**src/rtl/regfile_mp_scoreboard.sv**
```systemverilog
// Multi-port integer register file with a per-register pending scoreboard.
// It has NRD combinational read ports, each with a write-first bypass, and
// NWR write ports, where a higher port index wins on an address conflict.
// The scoreboard tracks registers that are waiting on long-latency
// writebacks, so that decode can stall on RAW hazards.
module regfile_mp_scoreboard #(
   parameter int XLEN  = 32,
   parameter int NREGS = 32,
   parameter int AW    = $clog2(NREGS),
   parameter int NRD   = 2,
   parameter int NWR   = 2
) (
   input  logic                 clk,
   input  logic                 rst,
   input  logic [NRD*AW-1:0]    rd_addr,
   output logic [NRD*XLEN-1:0]  rd_data,
   output logic [NRD-1:0]       rd_pending,
   input  logic [NWR-1:0]       wr_en,
   input  logic [NWR*AW-1:0]    wr_addr,
   input  logic [NWR*XLEN-1:0]  wr_data,
   input  logic [NWR-1:0]       wr_clr,
   input  logic                 iss_en,
   input  logic [AW-1:0]        iss_addr,
   output logic                 iss_ready,
   input  logic                 flush,
   output logic [AW:0]          pend_cnt
);

   localparam int CW = AW + 1;
   localparam logic [CW-1:0] CNT_ONE = CW'(1);

   logic [XLEN-1:0]  regs_q [NREGS];
   logic [XLEN-1:0]  regs_d [NREGS];
   logic [NREGS-1:0] pend_q;
   logic [NREGS-1:0] pend_d;
   logic [CW-1:0]    pend_cnt_q;
   logic [CW-1:0]    pend_cnt_d;

   logic [NREGS-1:0] clr_vec;
   logic [NREGS-1:0] set_vec;
   logic             set_ok;
   logic [CW-1:0]    dec_cnt;
   logic             inc_bit;

   // One bit per register that a write port is retiring this cycle
   always_comb begin
      clr_vec = '0;
      for (int k = 0; k < NWR; k++) begin
         if (wr_en[k] && wr_clr[k]) begin
            clr_vec[wr_addr[k*AW +: AW]] = 1'b1;
         end
      end
      // x0 is never pending, so a retire aimed at it means nothing
      clr_vec[0] = 1'b0;
   end

   // Issue acceptance: a pending destination stalls unless it retires in the same cycle
   always_comb begin
      iss_ready = !flush && ((iss_addr == '0) || !pend_q[iss_addr] || clr_vec[iss_addr]);
      set_ok    = iss_en && iss_ready && (iss_addr != '0);
      set_vec   = '0;
      if (set_ok) begin
         set_vec[iss_addr] = 1'b1;
      end
   end

   // Read ports: the highest-index matching write is bypassed, otherwise the array is read
   always_comb begin
      rd_data    = '0;
      rd_pending = '0;
      for (int i = 0; i < NRD; i++) begin : rd_port
         logic [AW-1:0]   ra;
         logic [XLEN-1:0] rv;
         ra = rd_addr[i*AW +: AW];
         rv = regs_q[ra];
         for (int k = 0; k < NWR; k++) begin
            if (wr_en[k] && (wr_addr[k*AW +: AW] == ra)) begin
               rv = wr_data[k*XLEN +: XLEN];
            end
         end
         if (ra == '0) begin
            rv = '0;
         end
         rd_data[i*XLEN +: XLEN] = rv;
         // A register retiring this cycle already shows its new value through the bypass
         rd_pending[i] = pend_q[ra] && !clr_vec[ra];
      end
   end

   // Next array contents: apply the writes in ascending port order so the highest index lands last
   always_comb begin
      regs_d = regs_q;
      for (int k = 0; k < NWR; k++) begin
         if (wr_en[k] && (wr_addr[k*AW +: AW] != '0)) begin
            regs_d[wr_addr[k*AW +: AW]] = wr_data[k*XLEN +: XLEN];
         end
      end
   end

   // Next scoreboard state and the incrementally maintained pending count
   always_comb begin
      dec_cnt = '0;
      for (int a = 1; a < NREGS; a++) begin
         // A re-set on the same address keeps the bit, so that address does not count down
         if (pend_q[a] && clr_vec[a] && !set_vec[a]) begin
            dec_cnt = dec_cnt + CNT_ONE;
         end
      end
      inc_bit    = set_ok && !pend_q[iss_addr];
      pend_d     = (pend_q & ~clr_vec) | set_vec;
      pend_d[0]  = 1'b0;
      pend_cnt_d = pend_cnt_q + (inc_bit ? CNT_ONE : '0) - dec_cnt;
      if (flush) begin
         pend_d     = '0;
         pend_cnt_d = '0;
      end
   end

   // State registers with asynchronous reset
   always_ff @(posedge clk or posedge rst) begin
      if (rst) begin
         for (int a = 0; a < NREGS; a++) begin
            regs_q[a] <= '0;
         end
         pend_q     <= '0;
         pend_cnt_q <= '0;
      end else begin
         regs_q     <= regs_d;
         pend_q     <= pend_d;
         pend_cnt_q <= pend_cnt_d;
      end
   end

   assign pend_cnt = pend_cnt_q;

endmodule
```
**config.mk**
```make
export PLATFORM = ihp-sg13g2
export DESIGN_NAME = regfile_mp_scoreboard
export DESIGN_NICKNAME = d
export VERILOG_FILES = /design/src/rtl/regfile_mp_scoreboard.sv
export SDC_FILE = /design/constraint.sdc
export NUM_CORES = 2
export LEC_CHECK = 0
export BUFFER_PORTS_ARGS = -buffer_cell sg13g2_buf_2
export CORE_UTILIZATION = 50
export DETAILED_ROUTE_END_ITERATION = 8
export MAX_ROUTING_LAYER = Metal4
export PLACE_DENSITY = 0.72
export SYNTH_ARGS = -nofsm -noshare
export SYNTH_HDL_FRONTEND = slang
export SYNTH_SLANG_ARGS = --single-unit
export TNS_END_PERCENT = 20
```
**constraint.sdc**
```tcl
create_clock -name clk -period 33.8 [get_ports clk]
set_input_delay 3.38 -clock clk [delete_from_list [all_inputs] [get_ports clk]]
set_output_delay 3.38 -clock clk [all_outputs]
set_load 0.005 [all_outputs]
```
Yosys cells after proc, flatten, opt, wreduce, memory -nomap -nowiden
Cells that the tools add are included.
{"block": "totals", "elab_cells": 291, "regBits": 1062, "in_bits": 97, "output_inout_bits": 73}
{"block": "classes", "n_lt_le_gt_ge": 14, "eq_ne": 4, "add_sub_neg": 32, "reduce_logical": 124, "bitwise_logic": 8, "n_mux": 75}
{"cell": "$bwmux W1024", "n": 2}
{"cell": "$mux W1024", "n": 2}
{"cell": "$mux W32", "n": 16}
{"cell": "$bmux W32 S5", "n": 2}
{"cell": "$demux W32 S5", "n": 2}
{"cell": "$mux W6", "n": 31}
{"cell": "$add A6 B1 Y6 const B", "n": 30}
{"cell": "$logic_and A1 B1 Y1", "n": 81}
{"cell": "$or A32 B32 Y32", "n": 2}
{"cell": "$logic_not A1 Y1", "n": 35}
{"cell": "$and A32 B32 Y32", "n": 1}
{"cell": "$not A32 Y32", "n": 1}
{"cell": "$bmux W1 S5", "n": 6}
{"cell": "$lt A5 B6 Y1 const B", "n": 5}
{"cell": "$ge A6 B6 Y1 const B", "n": 4}
{"cell": "$not A5 Y6", "n": 4}
{"cell": "$eq A5 B5 Y1", "n": 4}
{"cell": "$demux W1 S5", "n": 3}
{"cell": "$ge A5 B1 Y1 const B", "n": 3}
{"cell": "$logic_not A5 Y1", "n": 3}
{"cell": "$reduce_bool A5 Y1", "n": 3}
{"cell": "$lt A6 B1 Y1 const B", "n": 2}
{"cell": "$mux W1", "n": 11}
{"cell": "$add A6 B1 Y6", "n": 1}
{"cell": "2 further kinds", "n": 3}

Logic depth before layout (Yosys ltp)
{"block": "logic_depth", "depth_word": 79, "depth_mapped": 33, "mapped_depth_nobuf": 21}

Least setup slack after synthesis
No wires, ideal clock.
{"block": "synth_path", "kind": "input -> output", "startpoint": "input port rd_addr[1]", "endpoint": "output port rd_data[10]", "slack_ns": 25.401, "required_time_ns": 30.420, "arrival_time_ns": 5.019, "stages": 12, "path_cell_list": "buf_1 buf_1 buf_1 buf_1 xnor2_1 nand4_1 nor3_1 buf_1 buf_1 nor2_1 a21oi_1 nor2_1"}
{"block": "synth_via", "elab_chain_len": 7, "word_cells_on_any_way": 12, "classes_between": "eq/ne: 2; mux: 6; bitwise: 1; reduce/logical: 3"}
{"element": "start: declaration", "line_no": "15", "rtl": "input logic [NRD*AW-1:0] rd_addr,"}
{"element": "$not A5 Y6 (not written as such)", "line_no": "75", "rtl": "rv = regs_q[ra];"}
{"element": "$bmux W32 S5", "line_no": "75"}
{"element": "$mux W32 (not written as such) (2 in a row)", "line_no": "75"}
{"element": "$mux W32 (2 in a row)", "line_no": "77", "rtl": "if (wr_en[k] && (wr_addr[k*AW +: AW] == ra)) begin"}
{"element": "$mux W32 *", "line_no": "81", "rtl": "if (ra == '0) begin"}
{"element": "end: declaration", "line_no": "16", "rtl": "output logic [NRD*XLEN-1:0] rd_data,"}
Mark *: on every way between the ends. The rest lies on a longest branch, timed or not. The select of a mux whose other input is x is not followed.

Worst setup path in the final report
{"block": "layout_path", "startpoint": "input port rd_addr[5]", "endpoint": "output port rd_data[58]"}
The elaborated chain is that of the path after synthesis.

==> flow_summary.yaml <==
status:
  status: "finished with violations"
  violations: "fanout limit"
placed_design:
  dp_hpwl_um: 271000
  post-place-ws_ns: 23.58
  numPortBuffers: 169
  gp_congestion: 0.684
finish:
  final_util: 0.544
  syn_to_final_growth_pct: 7.99
  nets: 8447
  layout-drive-gt1-share: 0.0469
  n_fill_cell: 13600
clock_network:
  cts_buffer_depth: 4
  postCtsSetupRepairBufs: 0
  htree_levels: 5
  cts_made_buffers: 178
  cts.clk_slew.worst_paths_ns: 0.03
  holdBufCountCts: 0
  root_buffer: "buf_16"
  clock_sinks: 1029
  clk_latency_ns: 0.43
  cts_resized: 0
  cts_tree: "done"
sta:
  rsz0062_at_grt: "no"
  max_slew.worst_pin.slew_ns: 1.64
  post-route-min-period_ns: 10.26
  finalSetupTns_ns: 0
  max-slew-margin-rel: 0.347
  setup_viol: 0
  finalClockSkew_ns: 0.0133
  slew_viol_final: 0
  fin_crit_sh: 0.304
  hold_viol: 0
  fmax_mhz: 97.4
  drv_fanout: 1
  hold_ws_ns: 0.318
  finalWorstSetupSlack_ns: 23.54
logic_synthesis:
  synth_area_leaders: "dfrbpq_1 (39%), mux4_1 (17%), a21oi_1 (8.0%)"
  syn_area_per_cell_um2: 16.8
  synthesis.area_um2: 130000
  yosys_warnings: 1
  synthFlopType: "dfrbpq_1"
  yosysMostFrequentCell: "a21oi_1"
  yosys.cell_types.count: 38
  ys_seq_area_frac: 0.388
  synth_top_cell_by_area: "dfrbpq_1"
  synth.net_count: 7853
  synth_top_area_frac: 0.388
  ys_ff_latch: 1029
  yosys-top-cells-count: "a21oi_1 (1144), dfrbpq_1 (1029), buf_1 (951), nor2b_1 (849), o21ai_1 (838)"
  synth_cells: 7756
power_and_ir_drop:
  p_leak_nw: 8260
  powerDensity_nw_per_um2: 29.5
  ir_drop_v: 0.00147
global_route:
  antenna_found_initial: 2
  grt_pass1_vias: 61700
  grt_max_degree: 17
  gr-total-overflow: 0
  grt_use_total: 0.200
  grt_pass1_wl_um: 504000
detailed_routing:
  vias_per_cell: 7.72
  wl_um: 346000
  drt_iter0_markers: 5881
  drtAntennaViolNets: 0
  wl_per_cell_um: 41.5
  first_pass_iters: 5
  drc_errors: 0
  vias: 64400
critical_path:
  cp.required_ns: 30.42
  cp-start-kind: "input port"
  reg2reg_to: "pend_cnt[4]"
  max_stage_delay_ns: 0.38
  crit_type: "in -> out"
  reg2reg_slack_ns: 29.95
  path_cells: "buf_2, buf_1, buf_1, buf_1, buf_1, buf_1, buf_1, buf_1, mux4_1, mux4_1, nand2b_1, o21ai_1, nor2_1, a21oi_1, nor2_1, a21oi_1, nor2_1, buf_2"
  rr_worst_depth: 22
  cp_max_fo: 8
  reg2reg_from: "pend_q[27]"
  arrival_ns: 6.88
  slowest_stage: "buf_1"
  critical_path_buf_inv_count: 9
  crit_family: "buffers and inverters"
  cp-end-kind: "output pin"
  cp_common_cell: "buf_1"
floorplanning:
  die_w_um: 545
  coreArea_um2: 258000
  core.rowCount: 134
  die_area_um2: 297000
  die_h_um: 545
  taps: 0
  initial_core_util: 0.504
  ioPinCount: 170
hold_path:
  min_from: "pend_q[2]"
  hp-class: "reg -> reg"
  min_to: "pend_q[2]"
  min_path_cells: 2
run:
  maxCapViolations: 0
per-stage QoR:
stage / total power, mW / std cells / area (um2)
after floorplan: 2.86 / 7756 / 130000
after CTS: 4.11 / 8350 / 140000
after detailed placement: 2.95 / 8170 / 132000
final: 4.15 / 8351 / 140000
after global placement: 2.91 / 8170 / 132000
after global routing: 4.26 / 8351 / 140000
worst register-to-register path, stage delays in order, from the launching register on:
cell and delay [ns]:
dfrbpq_1 0.21, mux2_1 0.13, a221oi_1 0.14, a21o_1 0.11, a21oi_1 0.08, or4_1 0.25, and4_1 0.15, buf_1 0.13
a21oi_1 0.42, a21oi_2 0.20, xor2_1 0.21, nand2b_1 0.12, mux2_1 0.17, nand2_1 0.11, a221oi_1 0.16, nand3b_1 0.15
nor4_1 0.18, nand4_1 0.27, o21ai_1 0.13, a21oi_2 0.10, mux2_1 0.13, xnor2_1 0.11, nor2_2 0.05
metal layers:
layer,wire length (um),share of wire,GRT usage,up-vias
Metal5,0,0,-,-
Metal4,24500,0.071,0.00827,0
Metal3,159000,0.46,0.240,3120
Metal2,162000,0.47,0.342,31500
Metal1,-,-,-,29800
state kept, by name, indices dropped and copies added, names as in the netlist:
name	flops
regs_q	992
pend_q	31
pend_cnt	6
logic make-up after synthesis:
logic type / synth area share
simple gates: 0.155
compound gates: 0.150
buf+inv: 0.0718
mux: 0.230
xor+xnor: 0.00502
flops: 0.388
cell usage in the layout (no fill, tap or decap), types with 3 or more instances in the layout:
cell type	count
a21o_1	16
a21oi_1	1144
a21oi_2	3
a221oi_1	23
a22oi_1	89
and2_1	37
and3_1	8
and4_1	7
buf_1	1308
buf_16	179
buf_2	169
dfrbpq_1	1029
inv_1	89
inv_2	4
inv_4	3
mux2_1	399
mux4_1	596
nand2_1	774
nand2b_1	103
nand3_1	23
nand3b_1	20
nand4_1	17
nor2_1	462
nor2_2	15
nor2b_1	849
nor3_1	26
nor3_2	12
nor4_1	23
nor4_2	5
o21ai_1	838
or2_1	17
or3_1	12
or4_1	4
xnor2_1	25
xor2_1	20
cell type report:
| cell class | instances | area [um2] | share of cell area |
|---|---|---|---|
| diodes | 1 | 5.44 | 0.0000388 |
| clock buffers | 180 | 8140 | 0.0580 |
| inverters | 96 | 546 | 0.00389 |
| multi-input cells | 5568 | 70300 | 0.500 |
| flip-flops and latches | 1029 | 50400 | 0.359 |
| repair buffers | 1477 | 11000 | 0.0785 |
how the worst max path moves through the flow:
| stage | from | end | slack, ns | cells past startpoint |
|---|---|---|---|---|
| 3_5_place_dp | rd_addr[5] | rd_data[58] | 23.58 | 18 |
| 2_1_floorplan | rst | pend_cnt[0] | 12.99 | 1 |
| 4_1_cts | rd_addr[5] | rd_data[58] | 23.58 | 18 |
| 5_1_grt | rd_addr[5] | rd_data[58] | 23.34 | 18 |
| 3_3_place_gp | rd_addr[5] | rd_data[37] | 23.68 | 17 |
| 6_report | rd_addr[5] | rd_data[58] | 23.54 | 18 |
power by group:
group          switching (mW)  internal (mW)
Clock                   0.404          0.773
Combinational           0.329          0.439
Sequential              0.164           2.03
Total                   0.897           3.24
(Power assumes the default switching activity.)
